<file path="src/rtl/seg7_scan_ctrl.sv">
// rtl/seg7_scan_ctrl.sv - 4-digit active-low 7-segment scanner with frame latch and guard interval
module seg7_scan_ctrl #(
    parameter int SCAN_DIV  = 131072,
    parameter int GUARD_CYC = 1024,
    parameter int LZ_BLANK  = 0
) (
    input  logic        CLK,
    input  logic        Reset,
    input  logic [15:0] disp_data,
    input  logic [3:0]  blank_mask,
    output logic [3:0]  pos_ctrl,
    output logic [7:0]  num_ctrl,
    output logic        frame_done
);

    localparam int CNT_W = (SCAN_DIV > 1) ? $clog2(SCAN_DIV) : 1;
    localparam logic [CNT_W-1:0] CNT_LAST  = CNT_W'(SCAN_DIV - 1);
    localparam logic [CNT_W-1:0] GUARD_END = CNT_W'(GUARD_CYC);
    localparam bit               LZ_EN     = (LZ_BLANK != 0);

    logic [CNT_W-1:0] r_cnt;
    logic [1:0]       r_dig;
    logic [15:0]      r_shadow_data;
    logic [3:0]       r_shadow_mask;
    logic [3:0]       r_pos;
    logic [7:0]       r_num;
    logic             r_frame_done;

    logic             w_slot_end;
    logic             w_frame_start;
    logic             w_guard;
    logic [3:0]       w_nibble;
    logic [3:0]       w_lz_zero;
    logic             w_blank;
    logic [3:0]       w_pos_next;
    logic [7:0]       w_num_next;

    // Segment patterns, active-low, a in bit 7, dp (bit 0) always off.
    function automatic logic [7:0] seg_decode(input logic [3:0] nib);
        logic [7:0] seg;
        seg = 8'hFF;
        case (nib)
            4'h0: seg = 8'h03;
            4'h1: seg = 8'h9F;
            4'h2: seg = 8'h25;
            4'h3: seg = 8'h0D;
            4'h4: seg = 8'h99;
            4'h5: seg = 8'h49;
            4'h6: seg = 8'h41;
            4'h7: seg = 8'h1F;
            4'h8: seg = 8'h01;
            4'h9: seg = 8'h09;
            4'hA: seg = 8'h11;
            4'hB: seg = 8'hC1;
            4'hC: seg = 8'h63;
            4'hD: seg = 8'h85;
            4'hE: seg = 8'h61;
            4'hF: seg = 8'h71;
            default: seg = 8'hFF;
        endcase
        return seg;
    endfunction

    assign w_slot_end    = (r_cnt == CNT_LAST);
    assign w_frame_start = (r_cnt == '0) && (r_dig == 2'd0);
    assign w_guard       = (r_cnt < GUARD_END);

    // A digit is a leading zero when it and every digit to its left are zero; digit 0 always shows.
    assign w_lz_zero[3] = (r_shadow_data[15:12] == 4'h0);
    assign w_lz_zero[2] = w_lz_zero[3] && (r_shadow_data[11:8] == 4'h0);
    assign w_lz_zero[1] = w_lz_zero[2] && (r_shadow_data[7:4] == 4'h0);
    assign w_lz_zero[0] = 1'b0;

    assign w_blank = r_shadow_mask[r_dig] || (LZ_EN && w_lz_zero[r_dig]);

    // Select the nibble of the latched frame word belonging to the current digit.
    always_comb begin
        w_nibble = r_shadow_data[3:0];
        case (r_dig)
            2'd0: w_nibble = r_shadow_data[3:0];
            2'd1: w_nibble = r_shadow_data[7:4];
            2'd2: w_nibble = r_shadow_data[11:8];
            2'd3: w_nibble = r_shadow_data[15:12];
            default: w_nibble = r_shadow_data[3:0];
        endcase
    end

    // Next display drive: all off during the guard part of a slot, otherwise one digit low.
    always_comb begin
        w_pos_next = 4'b1111;
        w_num_next = 8'hFF;
        if (!w_guard) begin
            w_pos_next = ~(4'b0001 << r_dig);
            w_num_next = w_blank ? 8'hFF : seg_decode(w_nibble);
        end
    end

    // Slot counter, digit pointer, frame-coherent shadow latch and registered outputs.
    always_ff @(posedge CLK) begin
        if (!Reset) begin
            r_cnt         <= '0;
            r_dig         <= 2'd0;
            r_shadow_data <= 16'h0000;
            r_shadow_mask <= 4'h0;
            r_pos         <= 4'b1111;
            r_num         <= 8'hFF;
            r_frame_done  <= 1'b0;
        end else begin
            if (w_slot_end) begin
                r_cnt <= '0;
                r_dig <= r_dig + 2'd1;
            end else begin
                r_cnt <= r_cnt + CNT_W'(1);
            end
            if (w_frame_start) begin
                r_shadow_data <= disp_data;
                r_shadow_mask <= blank_mask;
            end
            r_pos        <= w_pos_next;
            r_num        <= w_num_next;
            r_frame_done <= w_slot_end && (r_dig == 2'd3);
        end
    end

    assign pos_ctrl   = r_pos;
    assign num_ctrl   = r_num;
    assign frame_done = r_frame_done;

endmodule
</file>
<file path="config.mk">
export PLATFORM = ihp-sg13g2
export DESIGN_NAME = seg7_scan_ctrl
export DESIGN_NICKNAME = d
export VERILOG_FILES = /design/src/rtl/seg7_scan_ctrl.sv
export SDC_FILE = /design/constraint.sdc
export NUM_CORES = 1
export LEC_CHECK = 0
export BUFFER_PORTS_ARGS = -buffer_cell sg13g2_buf_2
export CORE_AREA = 20 20 118 121
export CTS_CLUSTER_DIAMETER = 120
export CTS_CLUSTER_SIZE = 8
export DETAILED_ROUTE_END_ITERATION = 12
export DIE_AREA = 0 0 138 141
export PLACE_DENSITY = 0.82
export RECOVER_POWER = 50
export SYNTH_ARGS = -nofsm -noshare
export SYNTH_HDL_FRONTEND = slang
export SYNTH_SLANG_ARGS = --single-unit
</file>
<file path="constraint.sdc">
create_clock -name CLK -period 1 [get_ports CLK]
set_input_delay 0.2 -clock CLK [delete_from_list [all_inputs] [get_ports CLK]]
set_output_delay 0.2 -clock CLK [all_outputs]
set_load 0.02 [all_outputs]
</file>
==> results of run 1 <==
routing by layer:
| metal | wire length, microns | share of wire (%) |
|---|---|---|
| Metal2 | 5150 | 56 |
| Metal3 | 3570 | 39 |
| Metal4 | 398 | 4.4 |
| Metal5 | 6 | 0.066 |
what timing repair did:
item | in CTS | in global routing
gates resized for setup | 18 | 10
setup endpoints to repair | 44 | 46
setup buffers | 10 | 10
pin swaps | 18 | 56
tightest hold or removal path, delay by kind of cell:
kind,cells,cell delay [ns]
and+or+nand+nor,1,0.03
AOI/OAI and AO/OA,1,0.05
buffers and inverters,1,0.06
path summary, 6_finish.rpt:
kind	slack [ns]	depth (start not counted)	to
max	-0.12	6	num_ctrl[1]
min	0.13	3	r_shadow_mask[1]
max reg2reg	-0.12	6	num_ctrl[1]
min reg2reg	0.31	2	r_shadow_data[8]
registers in the layout, summed over array words and instances (netlist names):
name           flops
r_shadow_mask      4
r_shadow_data     16
frame_done         1
num_ctrl           7
r_dig              2
pos_ctrl           4
r_cnt             17
cell type report:
cell class / count / area [sq um] / share of cell area (%)
Sequential cell: 51 / 2520 / 39.5
Multi-Input combinational cell: 188 / 2070 / 32.5
Timing Repair Buffer: 120 / 1210 / 19.0
Tie cell: 52 / 377 / 5.92
Clock buffer: 11 / 145 / 2.28
Clock inverter: 5 / 27.2 / 0.427
Inverter: 5 / 27.2 / 0.427
cell families after synthesis:
| kind of cell | synth area share (%) |
|---|---|
| DFF | 51.8 |
| muxes | 3.91 |
| buffers and inverters | 6.47 |
| AOI/OAI and AO/OA | 12.5 |
| xor gates and xnor gates | 3.01 |
| other | 0.150 |
| and+or+nand+nor | 22.1 |
placed cells by master (no fill, tap or decap), drive strengths merged, types with 6 or more instances in the layout:
master  count
a21oi      29
or3        10
buf       131
dfrbpq     51
nor2       17
o21ai      34
nand2       9
nand4       6
xor2        7
tiehi      52
nand3      36
inv        10
power groups by stage:
stage	registers [mW]	logic [mW]	clock network [mW]
finish	2.82	0.413	0.838
global route	2.82	0.455	0.945
CTS	2.82	0.398	0.864
detailed placement	2.86	0.383	0
global placement	2.85	0.365	0
floorplan	2.85	0.252	0
==> impl.org, run 1 <==
** Die
- The floorplan step set the die width to 138 microns.
- The initial utilization of the core area, before any placement, comes to 50.4%.
- Standard cell core area :: 9580 sq um
- Row cnt :: 26
- Die Height :: 141 microns
- Pin placement for this block handled 35 I/O pins.
- Area of the die :: 19,500 sq um
- For this floorplan the total number of well-tap instances is 0.

** Cells and area
- Non-filler cells, final :: 432
- The net count of the finished layout is 449.
- Utilization after layout :: 66.6%
- Fill cells :: 481
- 0 antenna diodes ended up in the layout.
- Share of cells above drive strength 1 :: 24.8%
- The finished cells cover 6380 sq um.
- The area growth from synthesis to layout is 32.2%.

** Routing
- Total routed wirelength :: 9130 microns
- After detailed routing, the average wire length per cell comes to 21.1 microns.
- DRC viols :: 0
- Vias per cell :: 5.47
- The detailed router finished its first iteration with 214 violations.
- The first detailed-routing pass took 4 iterations.
- Residual antenna-violating net count after detailed routing :: 0
- For this block, the via count after detailed routing is 2,361.

** Clock tree
- At the later pin of the worst-skew pair, clock insertion delay measures 0.24 ns.
- Counting along the longest clock path gives a buffer depth of 2.
- Register clock-pin slew on the reported worst setup and hold paths :: 0.05 ns
- Hold-fix buffers at CTS :: 0
- Number of buffers created by CTS :: 9
- Number of sinks driven by the clock tree :: 51
- The H-tree was split into 3 levels.
- TritonCTS built the clock tree.
- Clock tree synthesis selected as its root buffer the cell buf_4.

** Critical path
- Capturing element type of the critical path :: register
- Data arrives at the worst endpoint at 1.24 ns.
- Startpoint of the most critical register-to-register path :: r_dig[0]
- On the critical path, the stage with the largest delay is an instance of mux4_1.
- Dominant delay contributor by cell family on the critical path :: multiplexers
- The critical path is of the register to register type.
- Highest net fanout along the worst path :: 8
- Required time at the worst-slack endpoint :: 1.12 ns
- Cell breakdown of the critical path :: buf_8 > mux4_1 > buf_4 > nand3b_1 > a21o_1 > nand3_1
- The worst setup path is launched from a register.
- The critical path contains buffers and inverters numbering 2 combined.
- On the worst path, the slowest cell contributes a delay of 0.30 ns.
- Tracing the worst setup path back leads to its startpoint at r_dig[0].

** Timing
- Setup repair after global routing could not meet its margin everywhere.
- Number of max-fanout violations in the final report :: 0
- Final hold violations :: 0
- Final Setup Violations :: 44
- Period utilization :: 112%
- For the pin with the worst max-slew slack, the measured transition is 0.171 ns.
- Slew Limit Fails :: 0
- Worst slew margin :: 93.2%
- Worst slack on hold paths :: 0.131 ns
- The clock arrives with 0.00578 ns of skew.
- Final critical-path setup slack :: -0.117 ns
- Subtracting the final worst setup slack from the clock period gives 1.12 ns.
- Setup TNS Final :: -3.06 ns
- For this run, the top clock speed supported by timing is 0.895 GHz.

** Power
- The analysis attributes to net switching a power of 0.711 mW.
- Combinational cells account for 10.1% of the total power.
- In this run the power density over the cells is 639 nW/um^2.
- Power after layout :: 4.07 mW
- Clock power frac :: 20.6%
- Sequential cell fraction of total power :: 69.3%
- Reported leakage power :: 236 nW
- IR analysis of the VDD net gives a maximum drop of 6.25 mV.
- Internal power component :: 3.36 mW
- Net switching share of the total power :: 17.5%

** Global route
- Remaining Overflow, GRT :: 0
- Vias in the first global route :: 2,403
- For this run, global-route usage on Metal3 was measured as 9.49%.
- First-pass GRT wire length :: 14,500 microns
- For this run, global-route usage on Metal4 was measured as 0.221%.
- Global routing usage on Metal2 :: 18.0%
- In this run the most used layer during global routing was Metal2.
- Global routing used 6.62% of the available tracks.
- Entering global routing, the biggest net connects 9 pins.
- The initial antenna violation count is 0.

** Synth
- The synthesized design spends more area on one cell type than any other, namely dfrbpq_1.
- Cell with the most instances after synthesis :: dfrbpq_1
- Counting every instance in the synthesized netlist gives 268.
- Yosys warning total :: 1
- Post-synth top area share :: 51.8%
- By count the netlist is led by 51 x dfrbpq_1, 36 x nand3_1, 34 x o21ai_1.
- Netlist area before placement :: 4820 sq um
- The number of different library cells used by synthesis comes to 36.
- After synthesis the netlist holds a flip-flop and latch count of 51.
- Share of the yosys chip area belonging to registers :: 51.8%
- For this run, the leading register cell type out of synthesis is dfrbpq_1.
- Ranked by total cell area, the synthesized netlist is headed by dfrbpq_1 52%, nand3_1 6.8%, o21ai_1 6.4%.
- Syn_area_per_cell :: 18.0 sq um

** Place
- Buffers placed on the I/O ports in this run total 33.
- Final RePlAce weighted congestion :: 0.512
- Post-place setup slack :: -0.110 ns
- Sum of net half-perimeters after detailed placement :: 6950 microns
- Placed cell count :: 396
- Summing all placed instances gives a cell area of 5930 sq um.

** Job
- Max-cap violations in this run came to 0.

** Status
- Run status :: finished, violations left
- Violations in the final reports :: negative setup slack

** Min path
- The worst hold path belongs to the class input port to register.
- Startpoint of the tightest hold check path :: blank_mask[1]
Power figures use the tool's default switching activity.
==> run 2: changes to the inputs <==
--- a/config.mk
+++ b/config.mk
@@ -6,11 +6,12 @@
 export NUM_CORES = 1
 export LEC_CHECK = 0
 export BUFFER_PORTS_ARGS = -buffer_cell sg13g2_buf_2
-export CORE_AREA = 20 20 118 121
+export CORE_AREA = 22 22 115 128
 export CTS_CLUSTER_DIAMETER = 120
 export CTS_CLUSTER_SIZE = 8
 export DETAILED_ROUTE_END_ITERATION = 12
-export DIE_AREA = 0 0 138 141
+export DIE_AREA = 0 0 137 150
+export GPL_TIMING_DRIVEN = 0
 export PLACE_DENSITY = 0.82
 export RECOVER_POWER = 50
 export SYNTH_ARGS = -nofsm -noshare
==> run 2 against run 1 <==
Compared with the run above: the flow still finishes with violations (negative setup slack); utilization increased by 5.3 points; fmax decreased by 11%; die area increased by 5.6%; largest cell class unchanged; clock-buffer cell count unchanged; power increased by 3.4%; sequential share of layout area decreased by 2.4 points; sequential cell count unchanged; final cell count increased by 1.6%; worst hold slack about the same; critical path depth increased by 1; clock skew increased by 0.0014 ns; wire length increased by 19%.
==> impl.org, run 2 (same netlist as run 1, synthesis figures left out) <==
** Cells and area
- Once layout is done, the placed cells without fillers occupy 6790 sq um.
- Area grow syn2layout :: 40.9%
- In the layout the commonest cells are 54 x buf_1, 52 x tiehi, 43 x buf_2.
- Max FFs per register :: 17
- The library cell used most frequently in the layout, excluding fill and tap cells, is buf_1.
- Share of cells above drive strength 1 :: 29.8%
- Utilization after layout :: 71.8%
- N_diodes :: 0
- Register containing the most flip-flops in the final layout :: r_cnt
- Nets :: 456
- Non-filler cells, final :: 439

** Power
- Power after layout :: 4.21 mW
- Net switching is 17.8% of the power.
- Across the VDD grid, the largest voltage drop is 8.31 mV.
- The analysis attributes to cell leakage a power of 227 nW.
- Clock power frac :: 19.6%
- Per report_power, the combinational group accounts for 13.3% of the total.
- Power density over the cells :: 620 nW/um^2
- Net Sw Power :: 0.747 mW
- Cell internal power was estimated by the tool at 3.46 mW.
- Sequential cell fraction of total power :: 67.1%

** Routing
- Starting DRC count in detailed routing :: 178
- Routed vias :: 2,556
- The first detailed-routing pass ran for 4 iterations.
- Dividing the detail-routed wire length by the instance count gives 24.7 microns.
- Using the TritonRoute via totals, the vias-per-cell ratio works out to 5.82.
- Total routed wirelength :: 10,800 microns
- DRC viols :: 0
- Once detail routing completed, the nets flagged for antenna violations numbered 0.

** Timing
- The worst path uses 126% of the clock period.
- The number of pins exceeding their max-slew limit in the final report is 0.
- Headroom to the max-slew limit came out at 90.5%.
- Maximum clock skew at final layout :: 0.00715 ns
- Setup repair after global routing missed its margin :: true
- Setup slack on the critical path of the routed design comes to -0.257 ns.
- For the pin with the worst max-slew slack, the measured transition is 0.238 ns.
- The max-fanout violation count came to 0.
- Final hold violations :: 0
- Summed over all failing endpoints, the final setup total negative slack is -8.52 ns.
- Subtracting the final worst setup slack from the clock period gives 1.26 ns.
- Setup violations remaining at the end of the flow were counted as 44.
- Achievable frequency :: 0.795 GHz

** Place
- In this run the cell area measured after placement is 5700 sq um.
- Placed cell count :: 371
- Number of buffers added on ports :: 33
- Sum of net half-perimeters after detailed placement :: 6870 microns
- The congestion estimate from routability-driven global placement came to 0.510.

** Global route
- After global routing, the most crowded layer is Metal2.
- Pin count of the biggest net entering global routing :: 9
- Remaining Overflow, GRT :: 0
- Global routing consumed, over all layers together, 6.69% of the routing resources.
- Vias in the first global route :: 2,430
- The initial antenna violation count is 0.
- First-pass GRT wire length :: 15,600 microns
- Global routing consumed, on the Metal4 layer, 0.141% of the routing resources.
- In the global route stage, Metal2 resource usage came out at 19.6%.
- In the global route stage, Metal3 resource usage came out at 8.72%.

** Critical path
- In this run the register-to-register setup slack is -0.26 ns.
- Critical-path top delay cell :: dfrbpq_2
- The critical path is of the register to register type.
- At the worst endpoint, the required time is 1.11 ns.
- Most repeated library cell on the critical path :: buf_2
- Startpoint types :: register
- Of all nets on the critical path, the largest fanout is 8.
- Cell breakdown of the critical path :: buf_2 > nor4_2 > nand3_1 > buf_2 > buf_8 > o21ai_1 > a21oi_2
- Peak per-stage delay on the critical path :: 0.20 ns
- STA classifies the critical path endpoint as a register.
- STA puts the critical path data arrival time at 1.37 ns.

** Die
- Starting density of the core :: 51.0%
- Area of the die :: 20,600 sq um
- Die Height :: 150 microns
- After floorplanning, the core was divided into 27 placement rows.
- For this floorplan the total number of well-tap instances is 0.
- Io pins :: 35
- Horizontal die dimension :: 137 microns
- The floorplan step defined a core boundary enclosing 9450 sq um.

** Clock tree
- Number of buffers created by CTS :: 9
- The clock passes through at most 2 buffers.
- Register clock-pin slew on the reported worst setup and hold paths :: 0.05 ns
- The clock reaches the later pin of the worst-skew pair after 0.24 ns.
- The clock net in this run drives a total of 51 sinks.
- CTS tree :: built
- Cell chosen for the clock root :: buf_4
- Level count of the clock H-tree :: 3

** Min path
- Worst min path class :: input port to register

** Status
- The run finished, with violations left.
- Violations in the final reports :: negative setup slack

** Job
- Max-cap violations in this run came to 0.
## run 2: cell count changes in the layout (fill, tap and decap cells not counted), moves of 5 or more
cell / before / now
buf_1: 64 / 54
buf_16: 0 / 7
buf_2: 37 / 43
buf_8: 13 / 18
## run 2: final cells by class
| class | count | area [sq um] |
|---|---|---|
| clock inverter | 5 | 27.2 |
| buffer | 22 | 345 |
| inverter | 5 | 29.0 |
| sequential | 51 | 2520 |
| timing repair buffer | 105 | 1270 |
| multi-input combinational | 188 | 2080 |
| tie | 52 | 377 |
| fill | 386 | 2660 |
| clock buffer | 11 | 145 |
## run 2: metal layers
metal   up-vias  wire [microns]
Metal5        -               0
Metal4        0             738
Metal1     1294               -
Metal2     1155            6110
Metal3      107            3990
## run 2: final timing paths
| path | start | end | cells past startpoint |
|---|---|---|---|
| hold reg to reg | r_shadow_data[9] | r_shadow_data[9] | 2 |
| hold / removal | blank_mask[3] | r_shadow_mask[3] | 3 |
| setup / recovery | r_cnt[5] | r_shadow_data[13] | 7 |
| setup reg to reg | r_cnt[5] | r_shadow_data[13] | 7 |
## run 2: power by group through the flow
stage / sequential [mW] / combinational (mW) / clock (mW)
global placement: 2.86 / 0.318 / 0
CTS: 2.82 / 0.451 / 0.842
global route: 2.82 / 0.603 / 0.910
detailed placement: 2.86 / 0.353 / 0
finish: 2.82 / 0.560 / 0.826
floorplan: 2.85 / 0.252 / 0
## run 2: what timing repair did
action                     4_1_cts  5_1_grt
setup buffers                   33       23
pin swaps                       19       46
resized for setup               62       37
setup endpoints to repair       44       49
hold buffers                     0        0
## run 2: metrics by stage
| step | hold slack, ns | setup slack (ns) |
|---|---|---|
| after floorplan | 0.271 | -0.0541 |
| after global placement | 0.290 | -0.168 |
| after detailed placement | 0.293 | -0.508 |
| after CTS | 0.120 | -0.257 |
| after global routing | 0.123 | -0.332 |
| final | 0.132 | -0.257 |
## run 2: worst max-delay path, delay by kind of cell (launching register included)
kind / cells / cell delay, ns
and+or+nand+nor: 2 / 0.37
AOI/OAI and AO/OA: 2 / 0.23
buffers and inverters: 3 / 0.33
DFF: 1 / 0.20
==> run 3: changes to the inputs <==
--- a/config.mk
+++ b/config.mk
@@ -5,14 +5,15 @@
 export SDC_FILE = /design/constraint.sdc
 export NUM_CORES = 1
 export LEC_CHECK = 0
+export ABC_AREA = 1
 export BUFFER_PORTS_ARGS = -buffer_cell sg13g2_buf_2
-export CORE_AREA = 22 22 115 128
+export CORE_AREA = 22 22 113 124
 export CTS_CLUSTER_DIAMETER = 120
 export CTS_CLUSTER_SIZE = 8
 export DETAILED_ROUTE_END_ITERATION = 12
-export DIE_AREA = 0 0 137 150
+export DIE_AREA = 0 0 135 146
 export GPL_TIMING_DRIVEN = 0
-export PLACE_DENSITY = 0.82
+export PLACE_DENSITY = 0.81
 export RECOVER_POWER = 50
 export SYNTH_ARGS = -nofsm -noshare
 export SYNTH_HDL_FRONTEND = slang
==> run 3 against run 2 <==
Compared with the run above: the flow still finishes with violations (negative setup slack); critical endpoint is now r_dig[1]; final cell count up 15%; final area down 0.24%; power up 0.76%; non-clock buffer count up 43; global-route usage up 1.1 points; worst hold slack better by 0.032 ns; clock power up 4.5%; clock-buffer cell count unchanged; largest cell class unchanged; via count up 16%; clock skew up 0.0053 ns; wire length up 20%.
==> impl.org, run 3 <==
** Power
- Net switching share of the total power :: 19.3%
- Combinational cells account for 12.7% of the total power.
- Per report_power, the clock group accounts for 20.3% of the total.
- Internal power component :: 3.42 mW
- Sequential cell fraction of total power :: 67.0%
- Worst VDD drop :: 10.7 mV
- The analysis attributes to cell leakage a power of 192 nW.
- Net Sw Power :: 0.817 mW
- For this design the ratio of total power to cell area is 626 nW/um^2.

** Cells and area
- The register with the most flip-flops in the layout has 17 of them.
- Leaving out fill and tap cells, the most frequent cell in the layout is buf_1.
- Share of cells above drive strength 1 :: 29.2%
- Fill cells :: 338
- At the end of the flow, the number of nets in the layout was 520.
- Register containing the most flip-flops in the final layout :: r_cnt
- The top cell types in the final layout, fill and taps aside, are 112 x buf_1, 52 x tiehi, 42 x buf_2.
- N_diodes :: 0
- After routing the design area is 6780 sq um.
- From synthesis to final layout, the design area changed by 52.4%.
- Utilization after layout :: 76.0%

** Clock tree
- The later pin in the worst-skew pair is clocked with a latency of 0.24 ns.
- Level count of the clock H-tree :: 3
- Register clock-pin slew on the reported worst setup and hold paths :: 0.05 ns
- Cell chosen for the clock root :: buf_4
- CTS tree :: built
- For this design, the CTS-stage hold fixing added 0 buffers.
- Number of sinks driven by the clock tree :: 51
- Number of buffers between clock root and the deepest sink :: 2
- Number of buffers created by CTS :: 9

** Synth
- By area the synthesized netlist is led by dfrbpq_1 56%, inv_1 5.9%, nor2_1 5.5%.
- Cell with the most instances after synthesis :: dfrbpq_1
- Sorting the synthesized cells by how often they occur yields 51 x dfrbpq_1, 48 x inv_1, 34 x nor2_1.
- Synthesis produced a netlist whose cell count is 280.
- For this run, the leading register cell type out of synthesis is dfrbpq_1.
- Netlist area before placement :: 4450 sq um
- Counting distinct cell types in the post-synthesis netlist gives 23.
- Dominant cell type by area after synthesis :: dfrbpq_1
- Register bit total from synthesis :: 51
- Yosys warning total :: 1
- Summing the sequential cell areas from Yosys gives 56.2% of the chip area.
- Syn_area_per_cell :: 15.9 sq um
- Post-synth top area share :: 56.2%

** Timing
- Final Setup Violations :: 51
- Setup TNS Final :: -22.04 ns
- Final critical-path setup slack :: -0.694 ns
- Final hold violations :: 0
- Final Critical Period :: 1.69 ns
- Maximum clock skew at final layout :: 0.0125 ns
- Slew Limit Fails :: 0
- Period utilization :: 169%
- Number of max-fanout violations in the final report :: 0
- Worst slack on hold paths :: 0.164 ns
- Worst slew margin :: 90.1%
- At the pin with the least slew margin, the transition time is 0.249 ns.
- Achievable frequency :: 0.590 GHz
- Setup repair after global routing missed its margin :: true

** Job
- Max_cap viols :: 0

** Critical path
- Startpoint types :: register
- STA classifies the critical path endpoint as a register.
- In this run the worst path has a maximum fanout of 2.
- Arr. time, crit path :: 1.80 ns
- On the worst path, the slowest cell contributes a delay of 0.22 ns.
- Cell breakdown of the critical path :: nand2_2 > nor3_2 > nand4_1 > nor3_2 > nand4_1 > buf_1 > nor3_2 > nand4_1 > buf_2 > nand2_2 > nand2_2 > nor2b_1
- At the worst endpoint, the required time is 1.11 ns.
- Class of the most critical setup path :: register to register
- Critical-path top delay cell :: dfrbpq_2

** Die
- Row cnt :: 26
- Die Height :: 146 microns
- Io pins :: 35
- Area of the die :: 19,700 sq um
- Once the floorplan was initialized, standard cells occupied 49.9% of the core.
- Horizontal die dimension :: 135 microns
- Standard cell core area :: 8920 sq um
- Number of tap cells added at floorplan :: 0

** Routing
- The routed design has 13,000 microns of wire.
- Dividing the detail-routed via count by the number of cells gives 5.88.
- The detail route stage leaves a number of antenna-violating nets equal to 0.
- Routed length per placed instance :: 25.8 microns
- First drt pass iteration count :: 5
- DRC viols :: 0
- Starting DRC count in detailed routing :: 301
- Routed vias :: 2,957

** Global route
- The number of global-route vias before repair is 2,541.
- First-pass GRT wire length :: 16,500 microns
- Global routing finished with a remaining overflow of 0.
- Antenna violations before repair :: 0
- GRT Overall Usage :: 7.80%
- Entering global routing, the biggest net connects 9 pins.

** Place
- Post-Place Cell Area :: 5260 sq um
- Final RePlAce weighted congestion :: 0.505
- Input and output buffers added on the ports amount to 32.
- Once detailed placement completed, the half-perimeter wirelength came to 5970 microns.
- Prior to clock tree synthesis, the placed netlist has a worst setup slack of -0.885 ns.

** Status
- The checks that failed: negative setup slack.
- The run finished, with violations left.

** Min path
- In this run the worst hold path is classified as input port to register.
-- run 3: changes by cell type after synthesis, sizes merged, moves of 9 or more --
cell and change:
nand2 +17, nor3 +21, or3 -10, nor2 +18, o21ai -12, buf -9
inv +44, nand3 -24
-- run 3: cell families (layout without fill, tap and decap cells) --
group / after synthesis / in the layout / share of synthesized area, %
buf+inv: 63 / 235 / 8.77
compound gates: 51 / 51 / 10.8
simple gates: 114 / 114 / 24.1
other cells: 1 / 52 / 0.163
flops: 51 / 51 / 56.2
-- run 3: layout make-up --
class	count	area, sq um	share of cell area, %
buffer	11	151	2.22
clock buffer	11	145	2.14
clock inverter	5	27.2	0.402
inverter	49	323	4.77
multi-input combinational	165	1730	25.5
sequential	51	2520	37.2
tie	52	377	5.57
timing repair buffer	159	1510	22.3
-- run 3: final timing paths --
check,startpoint,endpoint,slack [ns],cells past startpoint
setup / recovery,r_cnt[0],r_dig[1],-0.69,12
hold / removal,disp_data[0],r_shadow_data[0],0.16,3
setup reg to reg,r_cnt[0],r_dig[1],-0.69,12
hold reg to reg,r_shadow_mask[0],r_shadow_mask[0],0.30,2
-- run 3: metal layers --
layer	wire length (microns)	vias up	global-route usage (%)
Metal5	0	-	0
Metal4	1830	0	1.46
Metal1	-	1354	-
Metal3	4750	236	9.62
Metal2	6400	1367	21.7
-- run 3: through the flow --
stage,cells,power (mW)
finish,503,4.24
global route,503,4.36
CTS,481,4.08
detailed placement,370,3.18
global placement,363,3.15
floorplan,331,3.08
-- run 3: what timing repair did --
action / CTS / global route
setup buffers: 109 / 46
setup endpoints to repair: 47 / 51
pin swaps: 34 / 32
gates resized for setup: 49 / 45
-- run 3: power groups by stage --
stage          combinational (mW)  sequential, mW  clock (mW)
2_1_floorplan               0.224            2.86           0
3_3_place_gp                0.286            2.87           0
3_5_place_dp                0.311            2.87           0
4_1_cts                     0.404            2.83       0.844
5_1_grt                     0.576            2.84       0.947
6_report                    0.538            2.84       0.863
-- run 3: worst max-delay path: cells and delay by family, from the launching register on --
family,cells,cell delay (ns)
DFF,1,0.22
and+or+nand+nor,10,1.10
buffers and inverters,2,0.24
